[src/rtl/wb_fifo_slave_if.sv]
// Wishbone classic bus bundle for wb_fifo_slave.
// The master modport drives requests; the slave modport answers them.
interface wb_fifo_slave_if;
  logic [31:0] s_wb_addr_i;
  logic [31:0] s_wb_data_i;
  logic [31:0] s_wb_data_o;
  logic        s_wb_we_i;
  logic        s_wb_cyc_i;
  logic        s_wb_stb_i;
  logic        s_wb_ack_o;
  logic        s_wb_err_o;

  modport master (
    output s_wb_addr_i, s_wb_data_i, s_wb_we_i,
    output s_wb_cyc_i, s_wb_stb_i,
    input  s_wb_data_o, s_wb_ack_o, s_wb_err_o
  );

  modport slave (
    input  s_wb_addr_i, s_wb_data_i, s_wb_we_i,
    input  s_wb_cyc_i, s_wb_stb_i,
    output s_wb_data_o, s_wb_ack_o, s_wb_err_o
  );
endinterface

[src/rtl/wb_fifo_slave.sv]
// Wishbone slave with FIFO, status, control and scratch registers.
// Define WB_ERR_EN to end faulting cycles with err instead of ack.
module wb_fifo_slave #(
  parameter logic [31:0] BASE_ADDR  = 32'h0000_0000,
  parameter int          DEPTH_LOG2 = 4,
  parameter int          ACK_DLY    = 0,
  parameter int          IRQ_LEVEL  = 8
) (
  input  logic          clk_i,
  input  logic          rst_i,
  wb_fifo_slave_if.slave s_wb,
  output logic          irq_o
);
  localparam int DEPTH = 1 << DEPTH_LOG2;
  localparam int CW    = DEPTH_LOG2 + 1;

  typedef enum logic [1:0] {S_IDLE, S_WAIT, S_ACK} state_t;

  state_t                r_state, w_next;
  logic [3:0]            r_dly, w_dly_nxt;
  logic [31:2]           r_addr;
  logic [31:0]           r_wdat;
  logic                  r_we;
  logic [31:0]           r_mem [DEPTH];
  logic [DEPTH_LOG2-1:0] r_wp, r_rp;
  logic [CW-1:0]         r_cnt;
  logic                  r_ovf, r_udf;
  logic [31:0]           r_scratch;

  logic        w_hit, w_empty, w_full, w_commit;
  logic        w_push, w_pop, w_push_ok, w_pop_ok;
  logic        w_ctrl, w_flush, w_clr;
  logic [1:0]  w_sel;
  logic [31:0] w_rdata;

  assign w_hit     = r_addr[31:4] == BASE_ADDR[31:4];
  assign w_sel     = r_addr[3:2];
  assign w_empty   = r_cnt == '0;
  assign w_full    = r_cnt == CW'(DEPTH);
  assign w_commit  = r_state == S_ACK;
  assign w_push    = w_commit & w_hit & r_we & (w_sel == 2'd0);
  assign w_pop     = w_commit & w_hit & ~r_we & (w_sel == 2'd0);
  assign w_push_ok = w_push & ~w_full;
  assign w_pop_ok  = w_pop & ~w_empty;
  assign w_ctrl    = w_commit & w_hit & r_we & (w_sel == 2'd2);
  assign w_flush   = w_ctrl & r_wdat[0];
  assign w_clr     = w_ctrl & r_wdat[1];

  always_comb begin
    w_rdata = '0;
    if (w_commit && w_hit && !r_we) begin
      case (w_sel)
        2'd0:    w_rdata = w_empty ? '0 : r_mem[r_rp];
        2'd1:    w_rdata = {8'b0, 8'(r_cnt), 12'b0,
                            r_udf, r_ovf, w_full, w_empty};
        2'd3:    w_rdata = r_scratch;
        default: w_rdata = '0;
      endcase
    end
  end

  assign s_wb.s_wb_data_o = w_rdata;

`ifdef WB_ERR_EN
  logic w_fault;
  assign w_fault = w_commit & (~w_hit | (w_push & w_full)
                               | (w_pop & w_empty));
  assign s_wb.s_wb_ack_o = w_commit & ~w_fault;
  assign s_wb.s_wb_err_o = w_fault;
`else
  assign s_wb.s_wb_ack_o = w_commit;
  assign s_wb.s_wb_err_o = 1'b0;
`endif

  always_comb begin
    w_next    = r_state;
    w_dly_nxt = r_dly;
    case (r_state)
      S_IDLE:
        if (s_wb.s_wb_cyc_i && s_wb.s_wb_stb_i) begin
          if (ACK_DLY == 0) begin
            w_next = S_ACK;
          end else begin
            w_next    = S_WAIT;
            w_dly_nxt = 4'(ACK_DLY - 1);
          end
        end
      S_WAIT:
        if (!s_wb.s_wb_cyc_i)  w_next = S_IDLE;
        else if (r_dly == '0)  w_next = S_ACK;
        else                   w_dly_nxt = r_dly - 4'd1;
      S_ACK:   w_next = S_IDLE;
      default: w_next = S_IDLE;
    endcase
  end

  always_ff @(posedge clk_i or posedge rst_i) begin
    if (rst_i) begin
      r_state <= S_IDLE;
      r_dly   <= '0;
      r_addr  <= '0;
      r_wdat  <= '0;
      r_we    <= 1'b0;
    end else begin
      r_state <= w_next;
      r_dly   <= w_dly_nxt;
      if (r_state == S_IDLE && s_wb.s_wb_cyc_i && s_wb.s_wb_stb_i) begin
        r_addr <= s_wb.s_wb_addr_i[31:2];
        r_wdat <= s_wb.s_wb_data_i;
        r_we   <= s_wb.s_wb_we_i;
      end
    end
  end

  always_ff @(posedge clk_i) begin
    if (w_push_ok) r_mem[r_wp] <= r_wdat;
  end

  always_ff @(posedge clk_i or posedge rst_i) begin
    if (rst_i) begin
      r_wp      <= '0;
      r_rp      <= '0;
      r_cnt     <= '0;
      r_ovf     <= 1'b0;
      r_udf     <= 1'b0;
      r_scratch <= '0;
      irq_o     <= 1'b0;
    end else begin
      // flush only rewinds the pointers; stored words are left in place
      if (w_flush) begin
        r_wp  <= '0;
        r_rp  <= '0;
        r_cnt <= '0;
      end else if (w_push_ok) begin
        r_wp  <= r_wp + 1'b1;
        r_cnt <= r_cnt + 1'b1;
      end else if (w_pop_ok) begin
        r_rp  <= r_rp + 1'b1;
        r_cnt <= r_cnt - 1'b1;
      end
      if (w_clr)               r_ovf <= 1'b0;
      else if (w_push & w_full) r_ovf <= 1'b1;
      if (w_clr)                r_udf <= 1'b0;
      else if (w_pop & w_empty) r_udf <= 1'b1;
      if (w_commit && w_hit && r_we && w_sel == 2'd3)
        r_scratch <= r_wdat;
      irq_o <= (32'(r_cnt) >= 32'(IRQ_LEVEL)) | r_ovf;
    end
  end
endmodule

[src/flat_wrapper.sv]
// flat-port wrapper written by rule: the top's interface ports become plain ports
module wb_fifo_slave_flat 
#(
  parameter logic [31:0] BASE_ADDR  = 32'h0000_0000,
  parameter int          DEPTH_LOG2 = 4,
  parameter int          ACK_DLY    = 0,
  parameter int          IRQ_LEVEL  = 8
)
  (clk_i, rst_i, irq_o, s_wb_s_wb_addr_i, s_wb_s_wb_data_i, s_wb_s_wb_we_i, s_wb_s_wb_cyc_i, s_wb_s_wb_stb_i, s_wb_s_wb_data_o, s_wb_s_wb_ack_o, s_wb_s_wb_err_o);
  wb_fifo_slave_if s_wb_i ();
  input  logic clk_i;
  input  logic rst_i;
  output logic irq_o;
  input wire logic [$bits(s_wb_i.s_wb_addr_i)-1:0] s_wb_s_wb_addr_i;
  input wire logic [$bits(s_wb_i.s_wb_data_i)-1:0] s_wb_s_wb_data_i;
  input wire logic [$bits(s_wb_i.s_wb_we_i)-1:0] s_wb_s_wb_we_i;
  input wire logic [$bits(s_wb_i.s_wb_cyc_i)-1:0] s_wb_s_wb_cyc_i;
  input wire logic [$bits(s_wb_i.s_wb_stb_i)-1:0] s_wb_s_wb_stb_i;
  output wire logic [$bits(s_wb_i.s_wb_data_o)-1:0] s_wb_s_wb_data_o;
  output wire logic [$bits(s_wb_i.s_wb_ack_o)-1:0] s_wb_s_wb_ack_o;
  output wire logic [$bits(s_wb_i.s_wb_err_o)-1:0] s_wb_s_wb_err_o;
  assign s_wb_i.s_wb_addr_i = s_wb_s_wb_addr_i;
  assign s_wb_i.s_wb_data_i = s_wb_s_wb_data_i;
  assign s_wb_i.s_wb_we_i = s_wb_s_wb_we_i;
  assign s_wb_i.s_wb_cyc_i = s_wb_s_wb_cyc_i;
  assign s_wb_i.s_wb_stb_i = s_wb_s_wb_stb_i;
  assign s_wb_s_wb_data_o = s_wb_i.s_wb_data_o;
  assign s_wb_s_wb_ack_o = s_wb_i.s_wb_ack_o;
  assign s_wb_s_wb_err_o = s_wb_i.s_wb_err_o;
  wb_fifo_slave #(.BASE_ADDR(BASE_ADDR), .DEPTH_LOG2(DEPTH_LOG2), .ACK_DLY(ACK_DLY), .IRQ_LEVEL(IRQ_LEVEL)) u_core (.clk_i(clk_i), .rst_i(rst_i), .s_wb(s_wb_i), .irq_o(irq_o));
endmodule
[config.mk]
export PLATFORM = asap7
export DESIGN_NAME = wb_fifo_slave_flat
export DESIGN_NICKNAME = d
export VERILOG_FILES = /design/src/rtl/wb_fifo_slave_if.sv /design/src/rtl/wb_fifo_slave.sv /design/src/flat_wrapper.sv
export SDC_FILE = /design/constraint.sdc
export NUM_CORES = 1
export LEC_CHECK = 0
export BUFFER_PORTS_ARGS = -buffer_cell BUFx2_ASAP7_75t_R
export CORE_MARGIN = 1
export CORE_UTILIZATION = 55
export CORNER = BC
export CTS_CLUSTER_DIAMETER = 40
export CTS_CLUSTER_SIZE = 24
export DETAILED_ROUTE_END_ITERATION = 8
export GPL_ROUTABILITY_DRIVEN = 0
export GPL_TIMING_DRIVEN = 1
export PLACE_DENSITY = 0.74
export SYNTH_ARGS = -nofsm -noshare
export SYNTH_HDL_FRONTEND = slang
export SYNTH_SLANG_ARGS = --single-unit
[constraint.sdc]
# times in ps, capacitances in fF
create_clock -name clk_i -period 390 [get_ports clk_i]
set_input_delay 39 -clock clk_i [delete_from_list [all_inputs] [get_ports clk_i]]
set_output_delay 39 -clock clk_i [all_outputs]
set_load 5 [all_outputs]
==> summary by stage, run 1 <==
Synthesis
After synthesis, the mean cell area works out to 0.133 µm². Of the synthesized area, sequential elements account for 0.427. The count of yosys warnings during synthesis is 1.

The summed instance area of the synthesized netlist is 449 µm². The post-synthesis sequential element count is 624. The number of distinct library cells after synthesis is 41. The cell count after synthesis is 3387.

GRT
The total routing usage reported by global routing is 0.127. The first global-routing pass estimated 15.2 mm of wire. The largest net degree at the start of global routing is 100. Global routing finished with a remaining overflow of 0. The via count of the first global-routing pass is 28198.

Placement
The number of I/O port buffers is 100. Including well taps, the total number of placed cells is 3639. Once detailed placement completed, the half-perimeter wirelength came to 6.34 mm.

Timing
Setup total negative slack on the finished layout was measured at -164 ps. Hold timing on the final database bottoms out at a slack of 2.75 ps. Between clock sinks in the finished design, the worst skew comes to 12.2 ps. The total of endpoints with negative setup slack in the final report is 17.

The final number of hold-violating endpoints is 0. Setup repair after global routing could not meet its margin everywhere. In this run the tightest slew margin relative to its limit is 0.348. The setup slack of the critical path after layout is -18.1 ps. Dividing the final minimum period by the clock period gives 1.05.

The maximum clock frequency is 2.45 GHz. The time the final worst path needs with I/O delays and setup is 408 ps. The number of pins with negative max-slew slack in the final report is 0. For the pin with the worst max-slew slack, the measured transition is 208 ps.

Job
The number of max-cap violations is 0.

Drt
The routed design has 10.0 mm of wire. The mean routed wirelength per cell is 2.58 µm. The sum of M4 wire segment lengths after detailed routing is 977 µm. The routed length on M3 is 5.31 mm. The post-route DRC violation count is 0. The wire length on M2 is 3.49 mm.

After the first detailed-routing iteration, the DRC count stood at 547. The via count is 30797. After detailed routing, the number of vias per cell comes to 7.91. The count of nets left with antenna violations once routing finished came out at 0. The number of detailed-routing iterations run before antenna repair is 6.

Run status
The checks that failed: negative setup slack. The run finished, with violations left.

Clock network
Clock latency on the worst-skew pair, taken at its later pin, is 82 ps. CTS built an H-tree with a depth of 1. Clock tree synthesis found a total of 624 sinks. The total CTS buffers is 29. No sink is reached through more buffers than the 3 on the longest clock path. The buffer cell driving the clock tree root is BUFx8_ASAP7_75t_R. The clock edge transition at the registers on the reported setup and hold paths is 15 ps. The TritonCTS clock tree is done.

Pwr
The worst ir drop on vdd is 4.77 mV. The total leakage power is 0.344 µW. In this run the power density over the cells is 8940 nW/µm².

Setup path
The critical path's largest stage delay is 67 ps. Of all nets on the critical path, the largest fanout is 99. The type of origin of the critical path is a flop.

The worst setup path is captured at a primary output. The most prevalent standard cell on the critical path is OA21x2_ASAP7_75t_R. The required arrival time at the worst endpoint is 351 ps. Data arrives at the worst endpoint at 369 ps. The critical path's slowest cell is OA211x2_ASAP7_75t_R. The critical path goes through BUFx8 -> OA211x2 -> OR3x1 -> AND3x1 -> OA21x2 -> OA21x2 -> BUFx2. The class of the most critical setup path is reg2out.

Die
The full die area is 936 µm². For this configuration, the core starts out at a cell density of 0.556. The floorplan has 105 rows. The die is 30.6 µm wide. The number of placed I/O pins is 104. The placeable core area is 808 µm². The die is 30.6 µm tall.

Layout
The final standard cell count with taps included and fillers excluded is 3894. The post-layout utilization of the core is 0.592. The antenna diode count is 0. The net count reported at finish is 3686. Relative to the synthesized area, the layout overhead comes to 6.49%. Of the cells placed in the final design, the portion with a size suffix greater than 1 is 0.396.

Worst hold path
The min-delay analysis places its worst path in the category in2async.
[power by group]
part / internal, µW / total (µW) / leakage (µW) / switching [µW]
combinational: 135 / 294 / 0.254 / 158
clock: 703 / 1500 / 0.00963 / 794
sequential: 2340 / 2490 / 0.0798 / 151
total: 3170 / 4280 / 0.344 / 1100
[layout make-up]
type,instances,area [µm²]
tie cells,113,4.94
multi-input cells,2168,219
clock buffers,45,10.0
repair buffers,399,32.8
flip-flops and latches,624,192
fillers,3970,330
inverters,282,12.4
well taps,263,7.67
[path summary, 6_finish.rpt]
| kind | cells after the start | slack, ps | endpoint | from |
|---|---|---|---|---|
| setup / recovery | 7 | -18 | s_wb_s_wb_data_o[9] | u_core.r_rp[1] |
| hold / removal | 3 | 3 | u_core.r_wdat[31] | rst_i |
| setup reg to reg | 7 | 60 | u_core.r_mem[14][20] | u_core.r_addr[27] |
| hold reg to reg | 1 | 36 | u_core.r_mem[6][18] | u_core.r_mem[6][18] |
| max in group asynchronous | 4 | 281 | u_core.r_scratch[20] | rst_i |
| min in group clk_i | 5 | 7 | u_core.r_addr[16] | s_wb_s_wb_addr_i[16] |
[synthesized netlist by cell type]
library cell,n,area [µm²]
AND2x2_ASAP7_75t_R,429,37.5
AND2x4_ASAP7_75t_R,32,4.67
AND3x1_ASAP7_75t_R,74,6.47
AND4x1_ASAP7_75t_R,20,2.04
AND4x2_ASAP7_75t_R,5,0.583
AND5x1_ASAP7_75t_R,7,0.816
AND5x2_ASAP7_75t_R,2,0.583
AO21x1_ASAP7_75t_R,14,1.22
AO221x1_ASAP7_75t_R,1,0.146
AO22x1_ASAP7_75t_R,3,0.394
AO31x2_ASAP7_75t_R,1,0.233
AO32x1_ASAP7_75t_R,4,0.467
AOI211x1_ASAP7_75t_R,1,0.175
AOI21x1_ASAP7_75t_R,437,51.0
BUFx12f_ASAP7_75t_R,6,1.57
BUFx2_ASAP7_75t_R,240,17.5
BUFx3_ASAP7_75t_R,34,2.97
BUFx4f_ASAP7_75t_R,6,0.700
BUFx6f_ASAP7_75t_R,25,3.65
DFFASRHQNx1_ASAP7_75t_R,112,42.5
DFFHQNx1_ASAP7_75t_R,512,149
INVx1_ASAP7_75t_R,281,12.3
INVx2_ASAP7_75t_R,1,0.0583
NAND2x1_ASAP7_75t_R,437,38.2
NAND2x2_ASAP7_75t_R,1,0.146
NAND3x1_ASAP7_75t_R,5,0.802
NAND3x2_ASAP7_75t_R,1,0.292
NOR2x1_ASAP7_75t_R,31,2.71
NOR3x1_ASAP7_75t_R,1,0.160
OA211x2_ASAP7_75t_R,260,30.3
OA21x2_ASAP7_75t_R,233,23.8
OA33x2_ASAP7_75t_R,4,0.583
OAI21x1_ASAP7_75t_R,5,0.583
OR2x2_ASAP7_75t_R,9,0.787
OR3x1_ASAP7_75t_R,126,11.0
OR4x1_ASAP7_75t_R,6,0.612
OR5x1_ASAP7_75t_R,9,1.05
OR5x2_ASAP7_75t_R,4,0.525
TIEHIx1_ASAP7_75t_R,1,0.0437
TIELOx1_ASAP7_75t_R,1,0.0437
XNOR2x2_ASAP7_75t_R,6,0.962
[cells in the final DEF, fill, tap and decap left out, types with 2 or more instances in the layout]
cell,synthesis,layout
OA33x2_ASAP7_75t_R,4,4
NOR2x1_ASAP7_75t_R,31,31
OA211x2_ASAP7_75t_R,260,260
BUFx8_ASAP7_75t_R,0,4
BUFx16f_ASAP7_75t_R,0,26
INVx1_ASAP7_75t_R,281,278
NAND3x1_ASAP7_75t_R,5,4
OR5x2_ASAP7_75t_R,4,4
OR3x1_ASAP7_75t_R,126,126
OR4x1_ASAP7_75t_R,6,6
TIEHIx1_ASAP7_75t_R,1,112
AO21x1_ASAP7_75t_R,14,14
AND2x4_ASAP7_75t_R,32,32
AND5x1_ASAP7_75t_R,7,7
DFFHQNx1_ASAP7_75t_R,512,512
OAI21x1_ASAP7_75t_R,5,5
BUFx6f_ASAP7_75t_R,25,25
BUFx2_ASAP7_75t_R,240,321
AND5x2_ASAP7_75t_R,2,2
BUFx12f_ASAP7_75t_R,6,3
AND4x1_ASAP7_75t_R,20,20
OA21x2_ASAP7_75t_R,233,233
AND2x2_ASAP7_75t_R,429,429
NAND2x1_ASAP7_75t_R,437,437
NAND3x2_ASAP7_75t_R,1,2
AOI21x1_ASAP7_75t_R,437,437
INVx2_ASAP7_75t_R,1,3
AO22x1_ASAP7_75t_R,3,3
BUFx3_ASAP7_75t_R,34,60
AND4x2_ASAP7_75t_R,5,5
BUFx4f_ASAP7_75t_R,6,4
XNOR2x2_ASAP7_75t_R,6,6
OR5x1_ASAP7_75t_R,9,9
OR2x2_ASAP7_75t_R,9,9
AND3x1_ASAP7_75t_R,74,73
DFFASRHQNx1_ASAP7_75t_R,112,112
AO32x1_ASAP7_75t_R,4,4
[cells by family (layout without fill, tap and decap cells)]
group | count (synthesis) | count (layout) | share of synthesized area
flops | 624 | 624 | 0.427
simple gates | 1199 | 1199 | 0.243
buf+inv | 593 | 726 | 0.0862
other cells | 2 | 113 | 0.000195
compound gates | 963 | 963 | 0.242
xor+xnor | 6 | 6 | 0.00214
[sequential cells by signal, indices dropped and copies added (netlist names), 4 cells and up]
signal	cells
u_core.r_addr	30
u_core.r_cnt	5
u_core.r_mem	512
u_core.r_rp	4
u_core.r_scratch	32
u_core.r_wdat	32
u_core.r_wp	4
[critical path, delay by kind of cell, from the launching register on]
family / cells / cell delay [ps]
buffers and inverters: 2 / 53
AO/OA/AOI/OAI: 3 / 102
AND/OR/NAND/NOR: 2 / 39
flip-flops: 1 / 48
[per-layer routing]
metal,global-route usage,vias up,share of wire
M7,0,-,0
M6,0,0,0
M5,0.0206,4,0.026
M4,0.0180,191,0.097
M3,0.288,1829,0.53
M2,0.286,17265,0.35
M1,-,11508,-
[stage by stage]
stage	setup slack (ps)	total power (µW)	area, µm²
6_report	-18.1	4280	479
4_1_cts	0.756	4280	478
3_3_place_gp	79.3	2780	452
5_1_grt	-4.16	4350	479
2_1_floorplan	137	2750	454
3_5_place_dp	78.1	2790	452
[what timing repair did]
| action | in CTS | in global routing |
|---|---|---|
| gates cloned | 0 | 1 |
| hold buffers | 206 | 0 |
| setup buffers | 3 | 0 |
| endpoints found under the hold margin | 95 | 0 |
| gates resized for setup | 6 | 18 |
| pin swaps | 1 | 0 |
| setup endpoints to repair | 17 | 26 |
Power figures use the tool's default switching activity.
==> inputs of run 2 (changes only) <==
Settings changed: ABC_AREA set to 1.
==> summary by stage, run 2 <==
Run status
The flow ran to the end, and the final reports show no timing, DRC or antenna violations.

Clock network
The deepest level of the CTS H-tree is 1. The total CTS buffers is 29. The TritonCTS clock tree is done.

The clock edge transition at the registers on the reported setup and hold paths is 16 ps. The clock insertion delay at the later pin of the skew report is 80 ps. Clock tree synthesis found a total of 624 sinks. No sink is reached through more buffers than the 3 on the longest clock path. The buffer cell driving the clock tree root is BUFx8_ASAP7_75t_R.

Layout
Compared with the post-synthesis result, the final layout area differs by 6.96%. The net count reported at finish is 3650. The largest registers in the layout are u_core.r_mem x512, u_core.r_scratch x32, u_core.r_wdat x32. In the final layout, the share of cells above drive strength 1 is 0.164. The number of flip-flops under the largest register name is 512.

u_core.r_mem holds more flip-flops than any other register. In the layout the commonest cells are AO21x1_ASAP7_75t_R, NOR2x1_ASAP7_75t_R, DFFHQNx1_ASAP7_75t_R. After the flow finishes, the layout carries non-filler instances totaling 3850. The antenna diode count is 0.

The library cell used most frequently in the layout, excluding fill and tap cells, is AO21x1_ASAP7_75t_R.

Timing
Headroom to the max-slew limit came out at 0.323. The final critical-path share of the clock period is 0.983. The final number of hold-violating endpoints is 0.

For the finished layout, the period the worst path requires is 383 ps. The worst slack on hold paths is 3.82 ps. The total of endpoints with negative setup slack in the final report is 0. Between clock sinks in the finished design, the worst skew comes to 12.3 ps. The number of pins with negative max-slew slack in the final report is 0.

The actual slew at the worst max-slew pin is 217 ps. The accumulated negative setup slack is 0 ps. The setup slack of the critical path after layout is 6.61 ps. Derived from the worst setup path, the maximum achievable clock frequency is 2.61 GHz. Setup repair after global routing left no endpoint under its margin.

Setup path
For this run, the slowest stage of the critical path takes 43 ps. The critical path is of the reg2out type. STA puts the critical path data required time at 351 ps. Of all nets on the critical path, the largest fanout is 78. Walking the worst path, the cells encountered are BUFx6f -> BUFx6f -> AO21x1 -> AO21x1 -> AND3x1 -> OA21x2 -> OR4x1 -> AOI21x1 -> BUFx2. In this run the critical register-to-register path is captured at u_core.r_mem[11][10]. The critical path's slowest cell is DFFASRHQNx1_ASAP7_75t_R.

The setup check on the worst reg-to-reg path leaves a slack of 23 ps. The type of element capturing the critical path is a primary output. For the worst setup path, the data arrival time is 344 ps.

The startpoint identified for the worst register-to-register timing path is u_core.r_state[1]. The critical path contains buffers and inverters numbering 3 combined. The cell count of the worst reg-to-reg path is 14. The type of origin of the critical path is a flop. The kind of cell with the highest combined delay on the critical path is compound AO/OA/AOI/OAI gates.

Synthesis
The cell count after synthesis is 3361. Of the total synthesized cell area, the portion taken by AND, OR, NAND and NOR gates is 0.178. The combinational family with the most area after synthesis is compound AO/OA/AOI/OAI gates. The most common flop cell mapped by yosys is DFFHQNx1_ASAP7_75t_R. The fraction of the mapped netlist area in compound gates came to 0.285. For this run, the register share of the synthesized area comes to 0.449. Summing every instance area after synthesis gives 428 µm². Of the post-synthesis cell area, the dominant cell type holds 0.349. The adder and majority cell fraction of the synthesized area is 0. Counting instances in the post-synthesis netlist gives the leading cell types as AO21x1_ASAP7_75t_R, NOR2x1_ASAP7_75t_R, DFFHQNx1_ASAP7_75t_R, INVx1_ASAP7_75t_R, BUFx2_ASAP7_75t_R. The most repeated cell in the gate-level netlist after synthesis is AO21x1_ASAP7_75t_R. The count of yosys warnings during synthesis is 1.

The number of distinct library cells after synthesis is 37. The top cell type by total area after synthesis is DFFHQNx1_ASAP7_75t_R. Dividing the synthesized area by the synthesized cell count gives 0.127 µm². In this run, synthesis produced a sequential element count of 624. The xor/xnor cell area share of the yosys netlist is 0.00150. Counting flops with an async set or reset pin after synthesis yields a share of 0.179. Sorting the synthesized cells by area gives the leading types as DFFHQNx1_ASAP7_75t_R, AO21x1_ASAP7_75t_R, NOR2x1_ASAP7_75t_R.

Placement
The number of placed instances, taps included, is 3610. After legalization and detailed placement, the total HPWL measured 6.06 mm. Input and output buffers added on the ports amount to 100. OpenSTA, run right after detailed placement, puts the worst setup slack at 38.1 ps.

Drt
The number of DRC markers after the initial detailed-route iteration is 695. After detailed routing, the number of vias per cell comes to 7.94. Summed over all layers, the routed wires come to 9.71 mm. Once detail routing completed, the nets flagged for antenna violations numbered 0. The via count is 30565.

The post-route DRC violation count is 0. The number of detailed-routing iterations run before antenna repair is 4. Dividing the detail-routed wire length by the instance count gives 2.52 µm.

Pwr
Summed over all cells, the static leakage comes to 0.296 µW. The worst ir drop on vdd is 5.54 mV. Summing internal, switching and leakage power gives 4250 µW.

Dividing total power by cell area gives a power density of 9300 nW/µm².

Job
Across the run, the number of max-cap violations was 0.

Die
For this configuration, the core starts out at a cell density of 0.558. The die covers 893 µm². The placeable core area is 766 µm².

The x dimension of the die is 29.9 µm. 104 I/O pins were placed. The overall die height is 29.9 µm. The floorplan has 102 rows.

GRT
The first global-routing pass estimated 14.6 mm of wire. The largest net degree at the start of global routing is 181. The global-route congestion overflow total is 0. The total routing usage reported by global routing is 0.125. The via count of the first global-routing pass came to 27723.

Worst hold path
The path class of the tightest hold or removal check is in2async.
==> run 2: changes by cell type in the layout (fill, tap and decap cells not counted), sizes merged, moves of 95 or more <==
cell and delta:
OR3 -124, OA21 -130, NOR2 +527, AND2 -441, OAI21 +95, OA211 -257, NAND2 -366, AO21 +1042
AOI21 -401
==> run 2: repair_timing <==
item	CTS	global route
gates resized for setup	1	10
setup endpoints to repair	5	32
setup buffers	1	2
gates cloned	0	3
endpoints found under the hold margin	92	0
pin swaps	0	9
hold buffers	190	0
==> run 2: final cells by class <==
cell class / count / area (µm²)
inverters: 271 / 12.1
multi-input cells: 2172 / 199
tie cells: 113 / 4.94
fillers: 3873 / 309
flip-flops and latches: 624 / 192
repair buffers: 370 / 31.9
clock buffers: 44 / 9.96
well taps: 256 / 7.46
==> run 2: per-stage QoR <==
stage,utilization,area (µm²)
3_3_place_gp,0.564,432
2_1_floorplan,-,432
4_1_cts,0.595,456
5_1_grt,0.597,457
3_5_place_dp,0.564,432
6_report,0.597,457
==> run 2: how the worst max path moves through the flow <==
stage                 startpoint              endpoint  slack (ps)  cells past startpoint
6_report          u_core.r_rp[0]   s_wb_s_wb_data_o[9]           7                      9
5_1_grt           u_core.r_rp[0]   s_wb_s_wb_data_o[1]           1                     10
4_1_cts           u_core.r_rp[1]  s_wb_s_wb_data_o[20]           4                      9
3_5_place_dp   u_core.r_state[1]  u_core.r_mem[11][10]          38                     14
3_3_place_gp   u_core.r_state[1]   u_core.r_mem[11][8]          44                     14
2_1_floorplan  u_core.r_state[1]  u_core.r_mem[10][11]         114                     15
==> run 2: where the power goes <==
part           total (µW)  switching (µW)  internal (µW)
clock network        1490             790            699
registers            2440             122           2320
logic                 323             192            131
==> run 2: tightest hold or removal path: stages <==
cell	delay (ps)
BUFx2_ASAP7_75t_R	10
BUFx2_ASAP7_75t_R	13
INVx3_ASAP7_75t_R	45
==> run 2: cells by family (layout without fill, tap and decap cells) <==
logic type | count (synthesis) | count (layout)
compound gates | 1315 | 1315
simple gates | 853 | 853
buf+inv | 563 | 685
xor+xnor | 4 | 4
flops | 624 | 624
other cells | 2 | 113
==> run 2: metal layers <==
metal | up-vias | track usage | routed length, µm
M4 | 153 | 0.0253 | 1180
M3 | 2198 | 0.258 | 4750
M1 | 11437 | - | -
M7 | - | 0 | 0
M6 | 2 | 0 | 0
M5 | 2 | 0.0150 | 142
M2 | 16773 | 0.311 | 3630
==> inputs of run 3 (changes only) <==
Settings changed: PLACE_DENSITY 0.74 to 0.85.
==> summary by stage, run 3 (synthesized netlist as in run 2, its figures left out) <==
Run status
The run finished, with violations left. The checks that failed: negative setup slack.

Layout
The antenna diode count is 0. In the final layout, the registers with the most flip-flops are u_core.r_mem x512, u_core.r_scratch x32, u_core.r_wdat x32. Of the cells placed in the final design, the portion with a size suffix greater than 1 is 0.166. The register with the most flip-flops in the layout has 512 of them. Compared with the post-synthesis result, the final layout area differs by 6.90%. Ranked by flip-flop count, first place goes to u_core.r_mem. Measured on the finished design, the core utilization comes to 0.597. The net count reported at finish is 3652. The final non-filler cell area is 457 µm².

Leaving out fill and tap cells, the most frequent cell in the layout is AO21x1_ASAP7_75t_R. The library cells used most frequently in the layout, excluding fill and tap cells, are AO21x1_ASAP7_75t_R, NOR2x1_ASAP7_75t_R, DFFHQNx1_ASAP7_75t_R.

Placement
Input and output buffers added on the ports amount to 100. The worst slack at placement is 47.3 ps. The instance area at placement is 430 µm².

The sum of net half-perimeters after detailed placement is 5.66 mm.

Drt
Detailed routing placed a total of 4.57 mm of wire on M3. The ratio of routed vias to standard cells is 7.75. Detailed routing inserted a total of 29903 vias. After detailed routing, the M4 layer carries 1.33 mm of wire. The wire length on M2 is 3.25 mm. For this run, the detailed router's first-pass iteration total came to 7. In the routed design, unresolved DRC markers number 0. The number of DRC markers after the initial detailed-route iteration is 914. In this run the remaining antenna-violating nets after routing total 0. Dividing the detail-routed wire length by the instance count gives 2.41 µm. The post-detailed-routing wire length is 9.28 mm.

Die
After floorplanning, the core was divided into 102 placement rows. The full die area is 893 µm². The x dimension of the die is 29.9 µm. The overall die height is 29.9 µm. The initial utilization of the core area, before any placement, comes to 0.558. The core region is 766 µm². Pin placement for this block handled 104 I/O pins.

Worst hold path
The class of the tightest hold or removal check is in2reg. The beginning of the worst hold path is s_wb_s_wb_addr_i[21].

GRT
For this run, global-route usage on M4 was measured as 0.0226. Entering global routing, the biggest net connects 130 pins. The busiest layer in global routing is M2.

Across every metal layer, demand over resource in global routing totals 0.120. The global-route congestion overflow total is 0. The global routing usage on M2 is 0.296.

The via count of the first global-routing pass is 26720. For this run, global-route usage on M3 was measured as 0.253. The wire length of the first global-routing pass is 14.1 mm.

Timing
In this run the tightest slew margin relative to its limit is 0.495. For the pin with the worst max-slew slack, the measured transition is 162 ps. The final critical-path share of the clock period is 1.02. Setup total negative slack on the finished layout was measured at -15.0 ps. The maximum clock frequency is 2.52 GHz. The final number of hold-violating endpoints is 0.

On the final layout, the worst clock skew is 13.0 ps. The total of endpoints with negative setup slack in the final report is 5. The number of pins with negative max-slew slack in the final report is 0. The routed design could run at a clock period as short as 397 ps. The setup slack of the critical path after layout is -6.90 ps.

Setup path
The type of element capturing the critical path is a primary output. In this run the worst path has a maximum fanout of 52. The type of origin of the critical path is a flop. The class of the most critical setup path is reg2out. STA puts the critical path data arrival time at 358 ps. The startpoint identified for the worst register-to-register timing path is u_core.r_addr[7]. The most numerous cell type found on the critical path is AO21x1_ASAP7_75t_R. Data on the critical path is required at its endpoint by 351 ps. For this run, the slowest stage of the critical path takes 43 ps. The critical path goes through BUFx6f -> INVx5 -> BUFx6f -> AO21x1 -> AO21x1 -> AND3x1 -> OAI21x1 -> NAND2x1 -> AO21x1 -> AOI21x1 -> BUFx2. The critical path's slowest cell is DFFASRHQNx1_ASAP7_75t_R. The source of the critical timing path is u_core.r_rp[0].

Clock network
The TritonCTS clock tree is done. After clock tree synthesis, the clock-pin slew on the worst setup and hold paths is 16 ps. The total CTS buffers is 29. The clock sink count is 624.

The clock insertion delay at the later pin of the skew report is 81 ps. CTS built an H-tree with a depth of 1. Clock tree synthesis selected as its root buffer the cell BUFx8_ASAP7_75t_R. Counting along the longest clock path gives a buffer depth of 3.

Job
The number of max-cap violations is 0.

Pwr
The power density normalized to cell area is 9380 nW/µm². The total design power is 4290 µW. In this run the static leakage power is 0.294 µW. The worst-case IR drop observed on VDD is 5.08 mV.
[run 3: layer usage]
metal | up-vias | share of wire
M4 | 153 | 0.14
M6 | 0 | 0
M2 | 16097 | 0.35
M7 | - | 0
M5 | 0 | 0.014
M3 | 2206 | 0.49
M1 | 11447 | -
[run 3: critical path, delay by kind of cell (launching register included)]
family / cells / cell delay, ps
and+or+nand+nor: 2 / 23
DFF: 1 / 43
buffers and inverters: 4 / 82
AOI/OAI and AO/OA: 5 / 92
[run 3: final timing paths]
| kind | to | slack (ps) | depth (start not counted) |
|---|---|---|---|
| max | s_wb_s_wb_data_o[0] | -7 | 11 |
| min | u_core.r_addr[21] | 5 | 5 |
| max reg2reg | u_core.r_mem[9][8] | 28 | 13 |
| min reg2reg | u_core.r_mem[10][5] | 43 | 2 |
| max in group asynchronous | u_core.r_scratch[16] | 288 | 5 |
| min in group asynchronous | u_core.r_wdat[27] | 6 | 4 |
[run 3: layout make-up]
| cell class | instances | area, µm² |
|---|---|---|
| Fill cell | 3710 | 309 |
| Multi-Input combinational cell | 2172 | 199 |
| Sequential cell | 624 | 192 |
| Timing Repair Buffer | 370 | 30.9 |
| Inverter | 271 | 12.1 |
| Clock buffer | 49 | 10.3 |
| Tap cell | 256 | 7.46 |
| Tie cell | 113 | 4.94 |
| Clock inverter | 1 | 0.146 |
| Timing Repair inverter | 2 | 0.117 |
[run 3: power by group]
group	leakage, µW	internal (µW)	switching (µW)
Clock	0.00994	722	799
Combinational	0.202	131	195
Sequential	0.0823	2320	119
Total	0.294	3170	1110
[run 3: what timing repair did]
action	4_1_cts	5_1_grt
hold buffers	192	1
setup endpoints to repair	32	32
resized for setup	8	13
endpoints found under the hold margin	115	1
setup buffers	0	7
pin swaps	0	6
gates cloned	0	4
[run 3: through the flow]
| stage | hold slack, ps | std cells |
|---|---|---|
| 2_1_floorplan | 41.6 | 3472 |
| 3_3_place_gp | 42.4 | 3604 |
| 3_5_place_dp | 42.6 | 3604 |
| 4_1_cts | 0.496 | 3846 |
| 5_1_grt | 2.94 | 3858 |
| 6_report | 5.36 | 3858 |
